Note: the PDK is modified. The flow below ran on ASAP7 with modified .lib files, in which the cells' delays, pin capacitances and power were randomly rescaled. The results are therefore not those of the original ASAP7. The other PDK files (.lef, .gds, wire RC) are unchanged.

$ cat src/rtl/sequenciador_de_execucao.sv
// Multi-cycle execution sequencer: gates PC/register/memory commits for MUL/DIV, IN, OUT and HALT.
// Optional single-step mode is enabled with the SINGLE_STEP_EN macro.
module sequenciador_de_execucao #(
  parameter int unsigned MUL_CYCLES = 4,
  parameter int unsigned DIV_CYCLES = 32,
  parameter int unsigned CNT_W      = 32
) (
  input  logic             clk,
  input  logic             reset,
  input  logic [6:0]       opcode,
  input  logic [2:0]       f3,
  input  logic [6:0]       f7,
  input  logic             regWrite_in,
  input  logic             MemWrite_in,
  input  logic             confirm,
  input  logic [31:0]      rs1_data,
`ifdef SINGLE_STEP_EN
  input  logic             step_mode,
  input  logic             step,
`endif
  output logic             pc_en,
  output logic             reg_we,
  output logic             mem_we,
  output logic             alu_busy,
  output logic             wait_in,
  output logic             halted,
  output logic [31:0]      disp_out,
  output logic [CNT_W-1:0] instr_count
);

  localparam int unsigned MAX_CYCLES = (MUL_CYCLES > DIV_CYCLES) ? MUL_CYCLES : DIV_CYCLES;
  localparam int unsigned CW         = (MAX_CYCLES > 2) ? $clog2(MAX_CYCLES) : 1;
  localparam logic [CW-1:0] MUL_LOAD = CW'(MUL_CYCLES - 2);
  localparam logic [CW-1:0] DIV_LOAD = CW'(DIV_CYCLES - 2);
  localparam logic [6:0] OP_ALU  = 7'd51;
  localparam logic [6:0] OP_IN   = 7'd55;
  localparam logic [6:0] OP_HALT = 7'd63;
  localparam logic [6:0] OP_OUT  = 7'd23;

  typedef enum logic [1:0] {S_RUN, S_MULTI, S_WAIT_IN, S_HALTED} state_e;

  state_e           state_q, state_d;
  logic [CW-1:0]    cnt_q, cnt_d;
  logic             conf_prev_q, conf_prev_d;
  logic [31:0]      disp_q, disp_d;
  logic [CNT_W-1:0] count_q, count_d;
  logic             commit;
  logic             conf_rise;
  logic             run_ok;
  logic             mul_long, div_long, is_out, holds_pc;

  assign conf_rise = confirm & ~conf_prev_q;
  assign mul_long  = (opcode == OP_ALU) && (f3 == 3'd3) && (f7 == 7'd0)  && (MUL_CYCLES > 1);
  assign div_long  = (opcode == OP_ALU) && (f3 == 3'd3) && (f7 == 7'd32) && (DIV_CYCLES > 1);
  assign is_out    = (opcode == OP_OUT);
  // Instructions that leave RUN without retiring in this cycle
  assign holds_pc  = mul_long || div_long || (opcode == OP_IN) || (opcode == OP_HALT);

`ifdef SINGLE_STEP_EN
  logic step_prev_q, step_prev_d;
  assign step_prev_d = step;
  assign run_ok      = ~step_mode | (step & ~step_prev_q);

  always_ff @(posedge clk) begin
    if (reset) step_prev_q <= 1'b1;
    else       step_prev_q <= step_prev_d;
  end
`else
  assign run_ok = 1'b1;
`endif

  // State and datapath registers
  always_ff @(posedge clk) begin
    if (reset) begin
      state_q     <= S_RUN;
      cnt_q       <= '0;
      conf_prev_q <= 1'b1;
      disp_q      <= '0;
      count_q     <= '0;
    end else begin
      state_q     <= state_d;
      cnt_q       <= cnt_d;
      conf_prev_q <= conf_prev_d;
      disp_q      <= disp_d;
      count_q     <= count_d;
    end
  end

  // Next-state logic
  always_comb begin
    state_d = state_q;
    cnt_d   = cnt_q;
    case (state_q)
      S_RUN: begin
        if (run_ok) begin
          if (mul_long) begin
            state_d = S_MULTI;
            cnt_d   = MUL_LOAD;
          end else if (div_long) begin
            state_d = S_MULTI;
            cnt_d   = DIV_LOAD;
          end else if (opcode == OP_IN) begin
            state_d = S_WAIT_IN;
          end else if (opcode == OP_HALT) begin
            state_d = S_HALTED;
          end
        end
      end
      S_MULTI: begin
        if (cnt_q == '0) state_d = S_RUN;
        else             cnt_d   = cnt_q - CW'(1);
      end
      S_WAIT_IN: begin
        if (conf_rise) state_d = S_RUN;
      end
      S_HALTED: state_d = S_HALTED;
      default:  state_d = S_RUN;
    endcase
  end

  // Outputs and commit gating; reset aborts any commit in flight
  always_comb begin
    commit      = 1'b0;
    alu_busy    = 1'b0;
    wait_in     = 1'b0;
    halted      = 1'b0;
    disp_d      = disp_q;
    conf_prev_d = confirm;
    case (state_q)
      S_RUN: begin
        if (run_ok && !holds_pc) commit = 1'b1;
        if (run_ok && is_out)    disp_d = rs1_data;
      end
      S_MULTI: begin
        alu_busy = 1'b1;
        commit   = (cnt_q == '0);
      end
      S_WAIT_IN: begin
        wait_in = 1'b1;
        commit  = conf_rise;
      end
      S_HALTED: halted = 1'b1;
      default:  commit = 1'b0;
    endcase
    if (reset) commit = 1'b0;
    pc_en   = commit;
    reg_we  = regWrite_in & commit;
    mem_we  = MemWrite_in & commit;
    count_d = count_q + CNT_W'(commit);
  end

  assign disp_out    = disp_q;
  assign instr_count = count_q;

endmodule

$ cat config.mk
export PLATFORM = asap7
export DESIGN_NAME = sequenciador_de_execucao
export DESIGN_NICKNAME = d
export VERILOG_FILES = /design/src/rtl/sequenciador_de_execucao.sv
export SDC_FILE = /design/constraint.sdc
export NUM_CORES = 1
export LEC_CHECK = 0
export ABC_CLOCK_PERIOD_IN_PS = 670
export BUFFER_PORTS_ARGS = -buffer_cell BUFx2_ASAP7_75t_R
export CAP_MARGIN = 20
export CORE_ASPECT_RATIO = 0.7
export CORE_MARGIN = 1
export CORE_UTILIZATION = 57
export CORNER = WC
export CTS_CLUSTER_DIAMETER = 30
export DETAILED_ROUTE_END_ITERATION = 6
export PLACE_DENSITY = 0.94
export RECOVER_POWER = 50
export REMOVE_ABC_BUFFERS = 1
export SYNTH_ARGS = -nofsm -noshare
export SYNTH_HDL_FRONTEND = slang
export SYNTH_SLANG_ARGS = --single-unit
export TNS_END_PERCENT = 50
export WC_NLDM_LIB_FILES = /design/modified/asap7sc7p5t_AO_RVT_SS_nldm_211120.lib /design/modified/asap7sc7p5t_INVBUF_RVT_SS_nldm_220122.lib /design/modified/asap7sc7p5t_OA_RVT_SS_nldm_211120.lib /design/modified/asap7sc7p5t_SIMPLE_RVT_SS_nldm_211120.lib /design/modified/asap7sc7p5t_SEQ_RVT_SS_nldm_220123.lib
$ cat constraint.sdc
# times in ps, capacitances in fF
create_clock -name clk -period 670 [get_ports clk]
set_input_delay 67 -clock clk [delete_from_list [all_inputs] [get_ports clk]]
set_output_delay 67 -clock clk [all_outputs]
set_load 5 [all_outputs]
$ cat asap7_excerpts/config.mk
# Some lines of asap7/config.mk
# The design's config.mk overrides what is set with ?=.
export DONT_USE_CELLS          = *x1p*_ASAP7* *xp*_ASAP7*
export DONT_USE_CELLS          += SDF* ICG*
export IO_PLACER_H             ?= M4
export IO_PLACER_V             ?= M5
export PLACE_DENSITY ?= 0.60
export MIN_ROUTING_LAYER       ?= M2
export MIN_CLK_ROUTING_LAYER   ?= M4
export MAX_ROUTING_LAYER       ?= M7
$ cat asap7_excerpts/tech.lef
# Some lines of asap7/lef/asap7_tech_1x_201209.lef
LAYER M1
  TYPE ROUTING ;
  DIRECTION VERTICAL ;
  PITCH 0.036 ;
  WIDTH 0.018 ;
END M1
LAYER M2
  TYPE ROUTING ;
  DIRECTION HORIZONTAL ;
  WIDTH 0.018 ;
  PITCH 0.045 0.036 ;
END M2
LAYER M3
  TYPE ROUTING ;
  DIRECTION VERTICAL ;
  PITCH 0.036 ;
  WIDTH 0.018 ;
END M3
LAYER M4
  TYPE ROUTING ;
  DIRECTION HORIZONTAL ;
  PITCH 0.048 ;
  WIDTH 0.024 ;
END M4
LAYER M5
  TYPE ROUTING ;
  DIRECTION VERTICAL ;
  PITCH 0.048 ;
  WIDTH 0.024 ;
END M5
LAYER M6
  TYPE ROUTING ;
  DIRECTION HORIZONTAL ;
  PITCH 0.064 ;
  WIDTH 0.032 ;
END M6
LAYER M7
  TYPE ROUTING ;
  DIRECTION VERTICAL ;
  PITCH 0.064 ;
  WIDTH 0.032 ;
  TYPE ROUTING ;
  DIRECTION VERTICAL ;
END M7
# Some lines of asap7/lef/asap7sc7p5t_28_R_1x_220121a.lef
SITE asap7sc7p5t
  CLASS CORE ;
  SIZE 0.054 BY 0.270 ;
END asap7sc7p5t
$ cat asap7_excerpts/setRC.tcl
# Some lines of asap7/setRC.tcl
# kohm/um and fF/um, for estimates until the routed wires are extracted.
set_layer_rc -layer M2 -resistance 4.62311E-02 -capacitance 1.84542E-01
set_layer_rc -layer M3 -resistance 3.63251E-02 -capacitance 1.53955E-01
set_layer_rc -layer M4 -resistance 2.03083E-02 -capacitance 1.89434E-01
set_layer_rc -layer M5 -resistance 1.93005E-02 -capacitance 1.71593E-01
set_layer_rc -layer M6 -resistance 1.18619E-02 -capacitance 1.76146E-01
set_layer_rc -layer M7 -resistance 1.25311E-02 -capacitance 1.47030E-01
set_wire_rc -signal -resistance 3.23151E-02 -capacitance 1.73323E-01
set_wire_rc -clock -resistance 5.13971E-02 -capacitance 1.44549E-01
$ cat asap7_excerpts/modified/cells.lib
/* modified .lib: these are not the original PDK's values */
/* Excerpt of the modified library that the flow read. Cells: for some kinds of gate, the type with
   the most instances after synthesis (run 1). It also covers part of the worst setup path after
   synthesis (run 1). Some of that path's arcs have their delay table, with only the index points
   near the path's slews and loads. Further tables are examples, with their first few index points
   only. Units and nominal conditions, the same in each file, are given once. Everything else is
   left out. */
/* /design/modified/asap7sc7p5t_AO_RVT_SS_nldm_211120.lib (modified) */
library (asap7sc7p5t_AO_RVT_SS_nldm_211120) {
  delay_model : table_lookup;
  capacitive_load_unit (1,ff);
  leakage_power_unit : "1pW";
  time_unit : "1ps";
  voltage_unit : "1V";
  nom_voltage : 0.63;
  lu_table_template (delay_template_7x7_x1) {
    variable_1 : input_net_transition;
    variable_2 : total_output_net_capacitance;
  }
  cell (AO21x1_ASAP7_75t_R) {
    area : 0.08748;
    leakage_power () {
      value : 638.228;
    }
    pin (Y) {
      direction : output;
      function : "(A1 * A2) + (B)";
      timing () {
        related_pin : "A1";
        timing_sense : positive_unate;
        timing_type : combinational;
        cell_rise (delay_template_7x7_x1) {
          index_1 ("5, 10");
          index_2 ("0.72, 1.44");
          values ( \
            "22.568, 27.3703", \
            "23.7228, 28.528" \
          );
        }
      }
    }
    pin (A1) {
      direction : input;
      capacitance : 0.555666;
      rise_capacitance : 0.555666;
      fall_capacitance : 0.547625;
    }
    pin (A2) {
      direction : input;
      capacitance : 0.570512;
      rise_capacitance : 0.570255;
      fall_capacitance : 0.570512;
    }
    pin (B) {
      direction : input;
      capacitance : 0.571472;
      rise_capacitance : 0.567368;
      fall_capacitance : 0.571472;
    }
  }
}
/* /design/modified/asap7sc7p5t_INVBUF_RVT_SS_nldm_220122.lib (modified) */
library (asap7sc7p5t_INVBUF_RVT_SS_nldm_211120) {
  lu_table_template (delay_template_7x7_x1) {
    variable_1 : input_net_transition;
    variable_2 : total_output_net_capacitance;
  }
  power_lut_template (power_template_7x7_x1) {
    variable_1 : input_transition_time;
    variable_2 : total_output_net_capacitance;
  }
  cell (BUFx2_ASAP7_75t_R) {
    area : 0.0729;
    leakage_power () {
      value : 1037.25;
    }
    pin (Y) {
      direction : output;
      function : "A";
      timing () {
        related_pin : "A";
        timing_sense : positive_unate;
        timing_type : combinational;
        cell_fall (delay_template_7x7_x1) {
          index_1 ("10, 20, 40");
          index_2 ("5.76, 11.52");
          values ( \
            "42.3041, 56.9252", \
            "45.9623, 60.6093", \
            "53.0394, 67.5346" \
          );
        }
      }
    }
    pin (A) {
      direction : input;
      capacitance : 0.471045;
      rise_capacitance : 0.471045;
      fall_capacitance : 0.470929;
    }
  }
  cell (BUFx6f_ASAP7_75t_R) {
    area : 0.1458;
    pin (Y) {
      direction : output;
      function : "A";
      timing () {
        related_pin : "A";
        timing_sense : positive_unate;
        timing_type : combinational;
        cell_fall (delay_template_7x7_x1) {
          index_1 ("10, 20");
          index_2 ("5.76, 11.52");
          values ( \
            "28.9295, 34.5691", \
            "32.5144, 38.2165" \
          );
        }
      }
    }
    pin (A) {
      direction : input;
      capacitance : 1.04089;
      rise_capacitance : 1.04089;
      fall_capacitance : 1.03976;
    }
  }
  cell (INVx1_ASAP7_75t_R) {
    area : 0.04374;
    leakage_power () {
      value : 509.154;
    }
    pin (Y) {
      direction : output;
      function : "!A";
      timing () {
        related_pin : "A";
        timing_sense : negative_unate;
        timing_type : combinational;
        cell_rise (delay_template_7x7_x1) {
          index_1 ("5, 10");
          index_2 ("0.72, 1.44, 2.88");
          values ( \
            "9.83667, 14.4771, 23.6399", \
            "11.5884, 16.2608, 25.4342" \
          );
        }
      }
      internal_power () {
        related_pin : "A";
        rise_power (power_template_7x7_x1) {
          index_1 ("5, 10, 20");
          index_2 ("0.72, 1.44, 2.88");
          values ( \
            "0.196551, 0.199585, 0.201742", \
            "0.190932, 0.195257, 0.1978", \
            "0.184494, 0.187484, 0.19067" \
          );
        }
      }
    }
    pin (A) {
      direction : input;
      capacitance : 0.549828;
      rise_capacitance : 0.549828;
      fall_capacitance : 0.549206;
    }
  }
}
/* /design/modified/asap7sc7p5t_OA_RVT_SS_nldm_211120.lib (modified) */
library (asap7sc7p5t_OA_RVT_SS_nldm_211120) {
  lu_table_template (delay_template_7x7_x1) {
    variable_1 : input_net_transition;
    variable_2 : total_output_net_capacitance;
  }
  power_lut_template (power_template_7x7_x1) {
    variable_1 : input_transition_time;
    variable_2 : total_output_net_capacitance;
  }
  cell (OA211x2_ASAP7_75t_R) {
    area : 0.11664;
    leakage_power () {
      value : 1750.88;
    }
    pin (Y) {
      direction : output;
      function : "(A1 * B * C) + (A2 * B * C)";
      timing () {
        related_pin : "A2";
        timing_sense : positive_unate;
        timing_type : combinational;
        cell_fall (delay_template_7x7_x1) {
          index_1 ("20, 40");
          index_2 ("1.44, 2.88");
          values ( \
            "45.6339, 50.942", \
            "50.6772, 55.9848" \
          );
        }
      }
      internal_power () {
        related_pin : "C";
        when : "(!A1 * A2 * B)";
        rise_power (power_template_7x7_x1) {
          index_1 ("5, 10, 20");
          index_2 ("1.44, 2.88");
          values ( \
            "0.168719, 0.17314", \
            "0.167925, 0.17236", \
            "0.166528, 0.171315" \
          );
        }
      }
    }
    pin (A1) {
      direction : input;
      capacitance : 0.533971;
      rise_capacitance : 0.531064;
      fall_capacitance : 0.533971;
    }
    pin (A2) {
      direction : input;
      capacitance : 0.568056;
      rise_capacitance : 0.568056;
      fall_capacitance : 0.567525;
    }
    pin (B) {
      direction : input;
      capacitance : 0.430632;
      rise_capacitance : 0.430632;
      fall_capacitance : 0.424723;
    }
    pin (C) {
      direction : input;
      capacitance : 0.442684;
      rise_capacitance : 0.442684;
      fall_capacitance : 0.434557;
    }
  }
  cell (OA21x2_ASAP7_75t_R) {
    area : 0.10206;
    pin (Y) {
      direction : output;
      function : "(A1 * B) + (A2 * B)";
      timing () {
        related_pin : "A1";
        timing_sense : positive_unate;
        timing_type : combinational;
        cell_fall (delay_template_7x7_x1) {
          index_1 ("20, 40, 80");
          index_2 ("1.44, 2.88, 5.76");
          values ( \
            "34.7023, 39.3197, 46.8707", \
            "38.8316, 43.4186, 50.9759", \
            "45.5358, 50.3829, 58.1001" \
          );
        }
      }
    }
    pin (A1) {
      direction : input;
      capacitance : 0.605346;
      rise_capacitance : 0.599831;
      fall_capacitance : 0.605346;
    }
    pin (A2) {
      direction : input;
      capacitance : 0.64065;
      rise_capacitance : 0.64065;
      fall_capacitance : 0.639731;
    }
    pin (B) {
      direction : input;
      capacitance : 0.627297;
      rise_capacitance : 0.627297;
      fall_capacitance : 0.620145;
    }
  }
}
/* /design/modified/asap7sc7p5t_SIMPLE_RVT_SS_nldm_211120.lib (modified) */
library (asap7sc7p5t_SIMPLE_RVT_SS_nldm_211120) {
  lu_table_template (delay_template_7x7_x1) {
    variable_1 : input_net_transition;
    variable_2 : total_output_net_capacitance;
  }
  cell (AND2x2_ASAP7_75t_R) {
    area : 0.08748;
    pin (Y) {
      direction : output;
      function : "(A * B)";
      timing () {
        related_pin : "B";
        timing_sense : positive_unate;
        timing_type : combinational;
        cell_fall (delay_template_7x7_x1) {
          index_1 ("40, 80, 160");
          index_2 ("2.88, 5.76, 11.52");
          values ( \
            "37.7853, 44.3322, 56.3136", \
            "47.3845, 54.1986, 66.3275", \
            "60.3845, 67.5929, 80.0422" \
          );
        }
      }
    }
    pin (A) {
      direction : input;
      capacitance : 0.389322;
      rise_capacitance : 0.389322;
      fall_capacitance : 0.380324;
    }
    pin (B) {
      direction : input;
      capacitance : 0.426638;
      rise_capacitance : 0.426203;
      fall_capacitance : 0.426638;
    }
  }
  cell (AND3x1_ASAP7_75t_R) {
    area : 0.08748;
    leakage_power () {
      value : 949.914;
    }
    pin (Y) {
      direction : output;
      function : "(A * B * C)";
    }
    pin (A) {
      direction : input;
      capacitance : 0.477341;
      rise_capacitance : 0.47593;
      fall_capacitance : 0.477341;
    }
    pin (B) {
      direction : input;
      capacitance : 0.444686;
      rise_capacitance : 0.444686;
      fall_capacitance : 0.436726;
    }
    pin (C) {
      direction : input;
      capacitance : 0.443998;
      rise_capacitance : 0.443998;
      fall_capacitance : 0.434501;
    }
  }
  cell (NAND2x1_ASAP7_75t_R) {
    area : 0.08748;
    leakage_power () {
      value : 693.532;
    }
    pin (Y) {
      direction : output;
      function : "(!A) + (!B)";
      timing () {
        related_pin : "A";
        timing_sense : negative_unate;
        timing_type : combinational;
        cell_rise (delay_template_7x7_x1) {
          index_1 ("5, 10, 20");
          index_2 ("0.72, 1.44, 2.88");
          values ( \
            "12.077, 15.9064, 23.4039", \
            "13.4035, 17.2658, 24.7945", \
            "16.2578, 20.0966, 27.6255" \
          );
        }
      }
    }
    pin (A) {
      direction : input;
      capacitance : 0.860156;
      rise_capacitance : 0.860156;
      fall_capacitance : 0.829951;
    }
    pin (B) {
      direction : input;
      capacitance : 0.859733;
      rise_capacitance : 0.859647;
      fall_capacitance : 0.859733;
    }
  }
  cell (NOR2x1_ASAP7_75t_R) {
    area : 0.08748;
    leakage_power () {
      value : 865.619;
    }
    pin (Y) {
      direction : output;
      function : "(!A * !B)";
      timing () {
        related_pin : "A";
        timing_sense : negative_unate;
        timing_type : combinational;
        cell_rise (delay_template_7x7_x1) {
          index_1 ("5, 10");
          index_2 ("0.72, 1.44, 2.88");
          values ( \
            "10.4585, 13.9461, 20.8451", \
            "11.6826, 15.196, 22.1234" \
          );
        }
      }
    }
    pin (A) {
      direction : input;
      capacitance : 0.902597;
      rise_capacitance : 0.876568;
      fall_capacitance : 0.902597;
    }
    pin (B) {
      direction : input;
      capacitance : 0.917428;
      rise_capacitance : 0.917428;
      fall_capacitance : 0.915774;
    }
  }
  cell (OR3x1_ASAP7_75t_R) {
    area : 0.08748;
    leakage_power () {
      value : 576.835;
    }
    pin (Y) {
      direction : output;
      function : "(A) + (B) + (C)";
      timing () {
        related_pin : "C";
        timing_sense : positive_unate;
        timing_type : combinational;
        cell_fall (delay_template_7x7_x1) {
          index_1 ("5, 10");
          index_2 ("0.72, 1.44");
          values ( \
            "47.0156, 53.037", \
            "48.2687, 54.2958" \
          );
        }
      }
    }
    pin (A) {
      direction : input;
      capacitance : 0.516228;
      rise_capacitance : 0.516228;
      fall_capacitance : 0.515533;
    }
    pin (B) {
      direction : input;
      capacitance : 0.480249;
      rise_capacitance : 0.47405;
      fall_capacitance : 0.480249;
    }
    pin (C) {
      direction : input;
      capacitance : 0.480739;
      rise_capacitance : 0.472341;
      fall_capacitance : 0.480739;
    }
  }
  cell (OR5x1_ASAP7_75t_R) {
    area : 0.11664;
    pin (Y) {
      direction : output;
      function : "(A) + (B) + (C) + (D) + (E)";
      timing () {
        related_pin : "E";
        timing_sense : positive_unate;
        timing_type : combinational;
        cell_fall (delay_template_7x7_x1) {
          index_1 ("5, 10, 20");
          index_2 ("0.72, 1.44");
          values ( \
            "76.9967, 84.7258", \
            "78.2642, 85.9965", \
            "80.3476, 88.0662" \
          );
        }
      }
    }
    pin (A) {
      direction : input;
      capacitance : 0.454075;
      rise_capacitance : 0.454075;
      fall_capacitance : 0.452117;
    }
    pin (B) {
      direction : input;
      capacitance : 0.408655;
      rise_capacitance : 0.402793;
      fall_capacitance : 0.408655;
    }
    pin (C) {
      direction : input;
      capacitance : 0.407202;
      rise_capacitance : 0.399571;
      fall_capacitance : 0.407202;
    }
    pin (D) {
      direction : input;
      capacitance : 0.408406;
      rise_capacitance : 0.399417;
      fall_capacitance : 0.408406;
    }
    pin (E) {
      direction : input;
      capacitance : 0.44337;
      rise_capacitance : 0.433452;
      fall_capacitance : 0.44337;
    }
  }
  cell (XNOR2x2_ASAP7_75t_R) {
    area : 0.16038;
    leakage_power () {
      value : 2459.97;
    }
    pin (Y) {
      direction : output;
      function : "(A * B) + (!A * !B)";
      timing () {
        related_pin : "A";
        timing_sense : positive_unate;
        timing_type : combinational;
        when : "B";
        cell_rise (delay_template_7x7_x1) {
          index_1 ("5, 10, 20");
          index_2 ("1.44, 2.88");
          values ( \
            "21.5914, 25.576", \
            "22.4874, 26.4735", \
            "24.2535, 28.2323" \
          );
        }
      }
    }
    pin (A) {
      direction : input;
      capacitance : 1.12774;
      rise_capacitance : 1.12672;
      fall_capacitance : 1.12774;
    }
    pin (B) {
      direction : input;
      capacitance : 1.07349;
      rise_capacitance : 1.07349;
      fall_capacitance : 0.96706;
    }
  }
}
/* /design/modified/asap7sc7p5t_SEQ_RVT_SS_nldm_220123.lib (modified) */
library (asap7sc7p5t_SEQ_RVT_SS_nldm_220123) {
  lu_table_template (delay_template_7x7) {
    variable_1 : input_net_transition;
    variable_2 : total_output_net_capacitance;
  }
  power_lut_template (passive_power_template_7x1) {
    variable_1 : input_transition_time;
  }
  cell (DFFHQNx1_ASAP7_75t_R) {
    area : 0.2916;
    leakage_power () {
      value : 1574.12;
    }
    pin (QN) {
      direction : output;
      function : "IQN";
      timing () {
        related_pin : "CLK";
        timing_sense : non_unate;
        timing_type : rising_edge;
        cell_rise (delay_template_7x7) {
          index_1 ("5, 10");
          index_2 ("0.72, 1.44, 2.88");
          values ( \
            "56.4927, 62.7585, 73.0184", \
            "57.9744, 64.2359, 74.5007" \
          );
        }
      }
    }
    pin (CLK) {
      direction : input;
      capacitance : 0.410907;
      rise_capacitance : 0.410842;
      fall_capacitance : 0.410907;
      internal_power () {
        when : "(!D * !QN)";
        fall_power (passive_power_template_7x1) {
          index_1 ("5, 10");
          values ( \
            "0.58218, 0.579467" \
          );
        }
      }
    }
    pin (D) {
      direction : input;
      capacitance : 0.482748;
      rise_capacitance : 0.482748;
      fall_capacitance : 0.477164;
    }
    ff (IQN,IQNN) {
      clocked_on : "CLK";
      next_state : "!D";
    }
  }
}
(results with the modified .lib)
Use of the excerpt's cells after synthesis (run 1)
Cells by type: INVx1 (number 84, area 3.674 um2); DFFHQNx1 (number 72, area 20.995 um2); OA211x2 (number 39, area 4.549 um2); NAND2x1 (number 39, area 3.412 um2); OR3x1 (number 34, area 2.974 um2); BUFx2 (number 18, area 1.312 um2); OA21x2 (number 16, area 1.633 um2); AND3x1 (number 16, area 1.400 um2); AO21x1 (number 12, area 1.050 um2); NOR2x1 (number 12, area 1.050 um2); AND2x2 (number 11, area 0.962 um2); OR5x1 (number 7, area 0.816 um2); XNOR2x2 (number 5, area 0.802 um2); BUFx6f (number 3, area 0.437 um2); other types (21) (number 82, area 9.258 um2); all cells (number 450, area 54.325 um2).

Cell delays on the worst setup path before layout (run 1)
No wires, ideal clock.

Path type: input port to output port. Arrival at the input port: 67.0 ps.

Arcs: OR3x1 (timing arc C to Y, edge in and out fall to fall, input transition 0.0 ps, fanout 1, load 0.44 fF, arc delay 43.5 ps, arrival at the output 110.5 ps); OR5x1 (timing arc E to Y, edge in and out fall to fall, input transition 17.5 ps, fanout 2, load 1.21 fF, arc delay 85.1 ps, arrival at the output 195.5 ps); OA211x2 (timing arc A2 to Y, edge in and out fall to fall, input transition 34.5 ps, fanout 1, load 1.04 fF, arc delay 47.8 ps, arrival at the output 243.3 ps); BUFx6f (timing arc A to Y, edge in and out fall to fall, input transition 19.5 ps, fanout 10, load 8.15 fF, arc delay 34.7 ps, arrival at the output 278.0 ps); OA21x2 (timing arc A1 to Y, edge in and out fall to fall, input transition 21.1 ps, fanout 1, load 0.47 fF, arc delay 31.8 ps, arrival at the output 309.9 ps); BUFx2 (timing arc A to Y, edge in and out fall to fall, input transition 11.4 ps, fanout 5, load 7.39 fF, arc delay 47.0 ps, arrival at the output 356.8 ps); AND2x2 (timing arc B to Y, edge in and out fall to fall, input transition 43.8 ps, fanout 1, load 5.00 fF, arc delay 43.5 ps, arrival at the output 400.4 ps).

Arrival: 400.4 ps. Data required time: 603.0 ps. Slack: 202.6 ps.

(results with the modified .lib)
==> flow_metrics.tcl, run 1 <==
set metrics [dict create \
    hold_viol 0 \
    max_freq_ghz 1.72 \
    final-setup-viol-count 0 \
    p_per_area_nw_per_um2 3730 \
    fin_ws_ps 88.4 \
    critPathArrivalTime_ps 515 \
    io_buffer_count 123 \
    fin_tns_setup_ps 0 \
    drtPass1Iterations 4 \
    ys_top_cells_by_count "INVx1 (84), DFFHQNx1 (72), NAND2x1 (39), OA211x2 (39), OR3x1 (34)" \
    finalMaxSlewViolations 0 \
    wirelength_mm 1.16 \
    grt_pass1_vias 4095 \
    num_vias 4380 \
    fillCellCount 469 \
    layout-drive-gt1-share_pct 42.3 \
    gp_congestion 0.553 \
    cp-start-kind "flop" \
    tightest_slew_ps 178 \
    period_share_pct 86.8 \
    ioPinCount 124 \
    drtAntennaViolNets 0 \
    die_area_um2 139 \
    ir_drop_mv 1.17 \
    coreArea_um2 90.9 \
    root_buffer "BUFx4" \
    n_antenna_cell 0 \
    hpwl_um 898 \
    grt.busiest_layer "M2" \
    placementRows 29 \
    cp_data_required_time_ps 603 \
    syn-instance-count 450 \
    synth-async-reset-ratio_pct 0 \
    synth_cell_types 35 \
    postCtsSetupBuffers 0 \
    p_leak_uw 0.552 \
    syn_to_final_growth_pct 18.4 \
    start_util_pct 59.8 \
    hold_class "primary input to flop" \
    overflow 0 \
    crit_type "flop to output port" \
    synth-simple-area-share_pct 28.1 \
    drtIter0Drc 134 \
    numCtsBuffers 9 \
    cts_hold_repair.buffers 0 \
    clkSinkCount 72 \
    grt_use_total_pct 10.5 \
    period_needed_ps 582 \
    synth_flop_cell "DFFHQNx1" \
    rsz0062_at_grt "no" \
    seq_area_frac_synth_pct 38.6 \
    grt_max_degree 65 \
    insertion_delay_ps 94 \
    synth_compound_area_share_pct 20.3 \
    grt_pass1_wl_mm 1.87 \
    synth_xor_area_share_pct 1.48 \
    synth_comb_area_leader "simple AND/OR/NAND/NOR gates" \
    post_synth_instance_area_um2 54.3 \
    grt_use_m3_pct 20.5 \
    wl_per_cell_um 1.87 \
    cp-end-kind "output port" \
    synthTopCellsByArea "DFFHQNx1 (39%), OA211x2 (8.4%), INVx1 (6.8%)" \
    grt_use_m4_pct 4.07 \
    finalNetCount 614 \
    grtUsagem2_pct 22.6 \
    yosys.cell_count.top_type "INVx1" \
    drc 0 \
    avgSynthCellArea_um2 0.121 \
    cts_resized 0 \
    synth-seq-cells 72 \
    maxSlewHeadroom_pct 44.4 \
    cap_viol_max_count 0 \
    die_w_um 13.7 \
    post-place-ws_ps 163 \
    path_clk_slew_ps 37 \
    status "completed" \
    synth_fa_ha_area_share_pct 0 \
    netlist.top_cell.by_area "DFFHQNx1" \
    viasPerCell 7.03 \
    yosys_warnings 1 \
    crit_path_max_fanout 10 \
    cts.path.max_buffers 2 \
    synthDominantCellAreaShare_pct 38.6 \
    die_h_um 10.2 \
    fin_skew_ps 6.79 \
    tritoncts "built" \
    htree_levels 3 \
]
[logic make-up (layout without fill, tap and decap cells)]
family | Yosys count | after routing
AOI/OAI and AO/OA | 97 | 97
xor gates and xnor gates | 5 | 5
buffers and inverters | 112 | 227
DFF | 72 | 72
and+or+nand+nor | 164 | 164
[stage by stage]
| step | cells | hold slack [ps] | util, % | cell area [um^2] | total power [uW] |
|---|---|---|---|---|---|
| 4_1_cts | 623 | 15.6 | 70.8 | 64.3 | 241 |
| 3_3_place_gp | 607 | 77.7 | 69.0 | 62.8 | 169 |
| 3_5_place_dp | 607 | 79.5 | 69.0 | 62.8 | 170 |
| 6_report | 623 | 17.3 | 70.8 | 64.3 | 240 |
| 2_1_floorplan | 424 | 60.2 | - | 51.9 | 159 |
| 5_1_grt | 623 | 11.0 | 70.8 | 64.3 | 245 |
[routing by layer]
layer / routed length (um) / share of wire, %
M7: 0 / 0
M6: 0 / 0
M5: 69 / 5.9
M4: 124 / 11
M3: 557 / 48
M2: 411 / 35
[state kept, by name (all words and copies together), names as in the netlist]
register and cells:
disp_out 32, instr_count 32, cnt_q 5, state_q 2, conf_prev_q 1
[critical path, cell delays in order (launching register included)]
cell and delay [ps]:
DFFHQNx1 102, INVx1 37, NAND2x1 27, INVx3 29
AO221x1 97, OA21x2 60, AND2x2 28, BUFx2 40
[power by group]
part	internal, uW	switching, uW
clock network	40.0	35.9
registers	131	1.81
logic	14.8	16.0
total	186	53.6
[area by class of cell]
type	count	area [um^2]	area share, %
multi-input combinational	266	27.1	42.1
sequential	72	21.0	32.6
timing repair buffer	125	9.20	14.3
inverter	86	3.81	5.92
tap	58	1.69	2.63
clock buffer	10	1.04	1.61
clock inverter	6	0.525	0.816
[placed cells by master, fill, tap and decap left out, types with 2 or more instances in the layout]
master	netlist	routed
AND4x1	4	4
OA211x2	39	39
BUFx2	18	123
AO21x1	12	12
OR5x1	7	7
DFFHQNx1	72	72
BUFx4	0	9
OA21x2	16	16
NOR2x1	12	12
OAI21x1	17	17
OR5x2	3	3
AND2x2	11	11
AOI211x1	2	2
INVx1	84	84
AOI21x1	8	8
OR4x1	17	17
INVx4	0	2
AND3x1	16	16
OR4x2	5	5
OR2x2	12	12
INVx2	1	2
XNOR2x2	5	5
NAND2x1	39	39
INVx3	1	2
OR3x1	34	34
[worst paths after layout]
kind / from / end / slack (ps) / cells after the start
min: rs1_data[29] / disp_out[29] / 17 / 2
max reg2reg: state_q[0] / instr_count[7] / 154 / 7
max: state_q[0] / reg_we / 88 / 7
min reg2reg: instr_count[9] / instr_count[9] / 80 / 1
Note: power is estimated with default switching activity, not from simulation.
==> inputs of run 2 (changes only) <==
--- a/config.mk
+++ b/config.mk
@@ -9,11 +9,13 @@
 export BUFFER_PORTS_ARGS = -buffer_cell BUFx2_ASAP7_75t_R
 export CAP_MARGIN = 20
+export CELL_PAD_IN_SITES_DETAIL_PLACEMENT = 0
+export CELL_PAD_IN_SITES_GLOBAL_PLACEMENT = 1
 export CORE_ASPECT_RATIO = 0.7
 export CORE_MARGIN = 1
-export CORE_UTILIZATION = 57
+export CORE_UTILIZATION = 43
 export CORNER = WC
 export CTS_CLUSTER_DIAMETER = 30
 export DETAILED_ROUTE_END_ITERATION = 6
-export PLACE_DENSITY = 0.94
+export PLACE_DENSITY = 0.93
 export RECOVER_POWER = 50
 export REMOVE_ABC_BUFFERS = 1
==> constraint.sdc (replaced) <==
# times in ps, capacitances in fF
create_clock -name clk -period 670 [get_ports clk]
set_input_delay 67 -clock clk [delete_from_list [all_inputs] [get_ports clk]]
set_output_delay 67 -clock clk [all_outputs]
set_load 0.5 [all_outputs]
(results with the modified .lib)
==> run 2 against run 1 <==
Net effect: hold slack improved by 1.3 ps; flip-flop and latch count unchanged; total power fell by 2.5%; maximum frequency increased by 3.8%; global-route usage down 2.3 points; sequential share of layout area is 0.096 points lower; critical endpoint unchanged; largest cell class unchanged.
==> flow_metrics.tcl, run 2 (synthesis results as in run 1) <==
set metrics [dict create \
    status "completed" \
    wirelength_mm 1.18 \
    p_leak_uw 0.551 \
    htree_levels 3 \
    p_per_area_nw_per_um2 3630 \
    period_needed_ps 560 \
    period_share_pct 83.6 \
    grt_pass1_wl_mm 1.90 \
    syn_to_final_growth_pct 18.8 \
    max_stage_delay_ps 102 \
    hold_viol 0 \
    num_vias 4314 \
    viasPerCell 6.82 \
    holdWs_ps 18.6 \
    cts_hold_repair.buffers 0 \
    drtPass1Iterations 3 \
    n_antenna_cell 0 \
    cts.path.max_buffers 2 \
    pwr-share-comb_pct 12.0 \
    grt_pass1_vias 4140 \
    reg2regPathDepth 7 \
    post-place-ws_ps 164 \
    p_int_uw 183 \
    die_h_um 11.4 \
    die_area_um2 176 \
    worst-r2r-setup-slack_ps 158 \
    power_switching_share_pct 21.6 \
    hp-start "rs1_data[31]" \
    p_seq_share_pct 56.8 \
    fin_area_um2 64.5 \
    r2r_start "state_q[0]" \
    wl_per_cell_um 1.86 \
    cap_viol_max_count 0 \
    numCtsBuffers 9 \
    grt_max_degree 65 \
    drtAntennaViolNets 0 \
    fin_skew_ps 6.37 \
    gp_congestion 0.576 \
    drtIter0Drc 110 \
    final_cell_mix "BUFx2 (124), INVx1 (85), DFFHQNx1 (72)" \
    root_buffer "BUFx4" \
    grt_use_total_pct 8.14 \
    crit_type "flop to output port" \
    worst_path_max_delay_cell "DFFHQNx1" \
    fin_ws_ps 110 \
    tritoncts "built" \
    postCtsSetupBuffers 0 \
    tightest_slew_ps 292 \
    ir_drop_mv 1.10 \
    final-setup-viol-count 0 \
    final_common_cell "BUFx2" \
    maxSlewHeadroom_pct 8.64 \
    fillCellCount 681 \
    power_uw 234 \
    clkSinkCount 72 \
    rsz0062_at_grt "no" \
    cp_data_required_time_ps 603 \
    timing.rr.end "instr_count[7]" \
    cp-start-kind "flop" \
    hold_class "primary input to flop" \
    overflow 0 \
    critPathArrivalTime_ps 493 \
    finalMaxSlewViolations 0 \
    placed_cell_area_um2 63.1 \
    switchingPower_uw 50.6 \
    cp-end-kind "output port" \
    io_buffer_count 123 \
    crit_path_max_fanout 10 \
    drc 0 \
    ioPinCount 124 \
    hold_path_end "disp_out[31]" \
    cts_resized 0 \
    die_w_um 15.4 \
    max_freq_ghz 1.79 \
    insertion_delay_ps 92 \
    finalNetCount 614 \
    start_util_pct 44.2 \
    fin_tns_setup_ps 0 \
    coreArea_um2 123 \
    whs_path_depth 2 \
    hpwl_um 916 \
    seqCellArea_um2 21.0 \
    power.share.clock_pct 31.2 \
    path_clk_slew_ps 37 \
    layout-drive-gt1-share_pct 42.1 \
    placementRows 34 \
    crit_chain "INVx1 > NAND2x1 > INVx3 > AO221x1 > OA21x2 > AND2x2 > BUFx2" \
    multi_input_area_um2 27.1 \
]
==> run 2: worst max-delay path, delay by kind of cell, from the launching register on <==
kind            cells  cell delay, ps
compound gates      2             147
buf+inv             3              91
flops               1             102
simple gates        2              60
==> run 2: per-layer routing <==
layer	routed length (um)	global-route usage, %
M2	452	17.8
M3	528	15.2
M5	70	3.49
M4	124	3.51
M6	0	0
M7	0	0
==> run 2: layout make-up <==
type | instances | area share, %
multi-input combinational | 266 | 42.0
inverter | 86 | 5.88
tap | 68 | 3.07
clock inverter | 7 | 0.881
timing repair buffer | 125 | 14.2
sequential | 72 | 32.5
clock buffer | 9 | 1.42
==> run 2: stage by stage <==
stage / util, % / instances
after floorplan: - / 424
after global placement: 51.3 / 617
after detailed placement: 51.3 / 617
after CTS: 52.5 / 633
after global routing: 52.5 / 633
final: 52.5 / 633
==> run 2: power by group through the flow <==
stage | registers (uW) | logic, uW | clock network [uW]
3_3_place_gp | 138 | 28.0 | 0
4_1_cts | 133 | 28.4 | 73.7
6_report | 133 | 28.2 | 73.0
3_5_place_dp | 138 | 28.4 | 0
2_1_floorplan | 138 | 17.5 | 0
5_1_grt | 133 | 29.5 | 77.3
==> run 2: how the worst max path moves through the flow <==
stage	from	to	slack (ps)
after floorplan	state_q[1]	disp_out[0]	32
after global placement	reset	instr_count[27]	172
after detailed placement	state_q[0]	instr_count[7]	164
after CTS	state_q[0]	reg_we	106
after global routing	state_q[0]	mem_we	86
final	state_q[0]	reg_we	110
==> inputs of run 3 (changes only) <==
Settings changed: ABC_CLOCK_PERIOD_IN_PS 670 to 540, CORE_UTILIZATION 43 to 40, PLACE_DENSITY 0.93 to 0.88.
Clock period 670 ps to 540 ps, I/O delays scaled along.
(results with the modified .lib)
==> run 3 against run 2 <==
Net effect: wire length rose by 0.77%; via count increased by 2.9%; clock skew hardly changed; first-iteration DRC count grew 29%; sequential power up 23%; hold slack got worse by 12 ps; count of clock-buffer cells in the layout increased by 1; clock power is 19% higher; flip-flop and latch count unchanged; largest power group unchanged.
==> flow_metrics.tcl, run 3 (synthesis results as in run 1) <==
set metrics [dict create \
    grt_pass1_vias 4116 \
    ir_drop_mv 1.50 \
    reg2regPathDepth 5 \
    fin_area_um2 65.1 \
    start_util_pct 41.4 \
    viasPerCell 6.94 \
    path_clk_slew_ps 33 \
    layout-drive-gt1-share_pct 43.0 \
    wirelength_mm 1.18 \
    final-setup-viol-count 0 \
    critPathArrivalTime_ps 456 \
    crit_path_max_fanout 7 \
    p_leak_uw 0.557 \
    wl_m4_um 136 \
    grt_pass1_wl_mm 1.89 \
    drtAntennaViolNets 0 \
    numCtsBuffers 9 \
    fin_ws_ps 30.4 \
    num_vias 4441 \
    die_area_um2 187 \
    finalMaxSlewViolations 0 \
    cp-start-kind "flop" \
    hold_class "primary input to flop" \
    p_per_area_nw_per_um2 4470 \
    root_buffer "BUFx4" \
    die_h_um 11.8 \
    finalNetCount 620 \
    placed_cell_area_um2 63.5 \
    drc 0 \
    cp-end-kind "output port" \
    crit_chain "NAND2x1 > INVx3 > AO221x2 > BUFx3 > OA21x2 > AND2x2 > BUFx2" \
    wl_per_cell_um 1.85 \
    top_layer_used "M5" \
    final_common_cell "BUFx2" \
    fin_skew_ps 6.37 \
    gp_congestion 0.566 \
    hold_viol 0 \
    whs_path_depth 2 \
    routed-wl-m3_um 520 \
    wl_m2_um 453 \
    fillCellCount 727 \
    crit_type "flop to output port" \
    cts_hold_repair.buffers 0 \
    grt_use_total_pct 7.78 \
    worst_path_max_delay_cell "DFFHQNx2" \
    placementRows 35 \
    multi_input_area_um2 27.1 \
    rsz0062_at_grt "no" \
    hpwl_um 907 \
    drtPass1Iterations 4 \
    max_stage_delay_ps 83 \
    cap_viol_max_count 0 \
    syn_to_final_growth_pct 19.8 \
    tightest_slew_ps 233 \
    cts.path.max_buffers 2 \
    post-place-ws_ps 52.9 \
    seqCellArea_um2 21.0 \
    clkSinkCount 72 \
    drtIter0Drc 142 \
    holdWs_ps 6.60 \
    die_w_um 15.9 \
    final_cell_mix "BUFx2 (126), INVx1 (85), DFFHQNx1 (71)" \
    cp_data_required_time_ps 486 \
    htree_levels 3 \
    overflow 0 \
    coreArea_um2 131 \
    max_freq_ghz 1.96 \
    maxSlewHeadroom_pct 27.2 \
    tritoncts "built" \
    ioPinCount 124 \
    io_buffer_count 123 \
    period_share_pct 94.4 \
    status "completed" \
    period_needed_ps 510 \
    grt_max_degree 65 \
    insertion_delay_ps 91 \
    n_antenna_cell 0 \
]
==> run 3: area by class of cell <==
class                      count  share of cell area (%)
multi-input combinational    266                    41.6
sequential                    72                    32.3
timing repair buffer         131                    15.0
inverter                      86                    5.82
tap                           70                    3.14
clock buffer                  10                    1.52
clock inverter                 5                   0.627
==> run 3: through the flow <==
stage               total power, uW  std cells  utilization, %  TNS, ps
floorplan                       193        424               -    -3141
global placement                209        623            48.4        0
detailed placement              209        623            48.4        0
CTS                             293        640            49.7        0
global route                    298        640            49.6        0
finish                          291        640            49.6        0
==> run 3: layer usage <==
metal | vias up | track usage, %
M7 | - | 0
M2 | 2304 | 17.8
M6 | 0 | 0
M5 | 0 | 3.35
M4 | 89 | 3.35
M1 | 1753 | -
M3 | 295 | 13.9
==> run 3: where the power goes <==
group	internal [uW]	leakage (uW)	switching, uW
clock	45.6	0.0133	41.3
sequential	163	0.0912	1.07
combinational	21.5	0.453	18.1
==> run 3: worst max-delay path, delay by kind of cell, from the launching register on <==
family          cells  cell delay, ps
compound gates      2             113
buf+inv             3             102
flops               1              83
simple gates        2              64
==> run 3: worst paths after layout <==
| kind | from | to | slack, ps |
|---|---|---|---|
| worst max-delay path | state_q[1] | reg_we | 30 |
| worst min-delay path | confirm | conf_prev_q | 7 |
| worst max register to register | instr_count[6] | instr_count[27] | 71 |
| worst min register to register | instr_count[9] | instr_count[9] | 81 |
==> run 3: repair_timing <==
item,CTS,global route
setup buffers,2,0
gates resized for setup,1,1
setup endpoints to repair,2,2
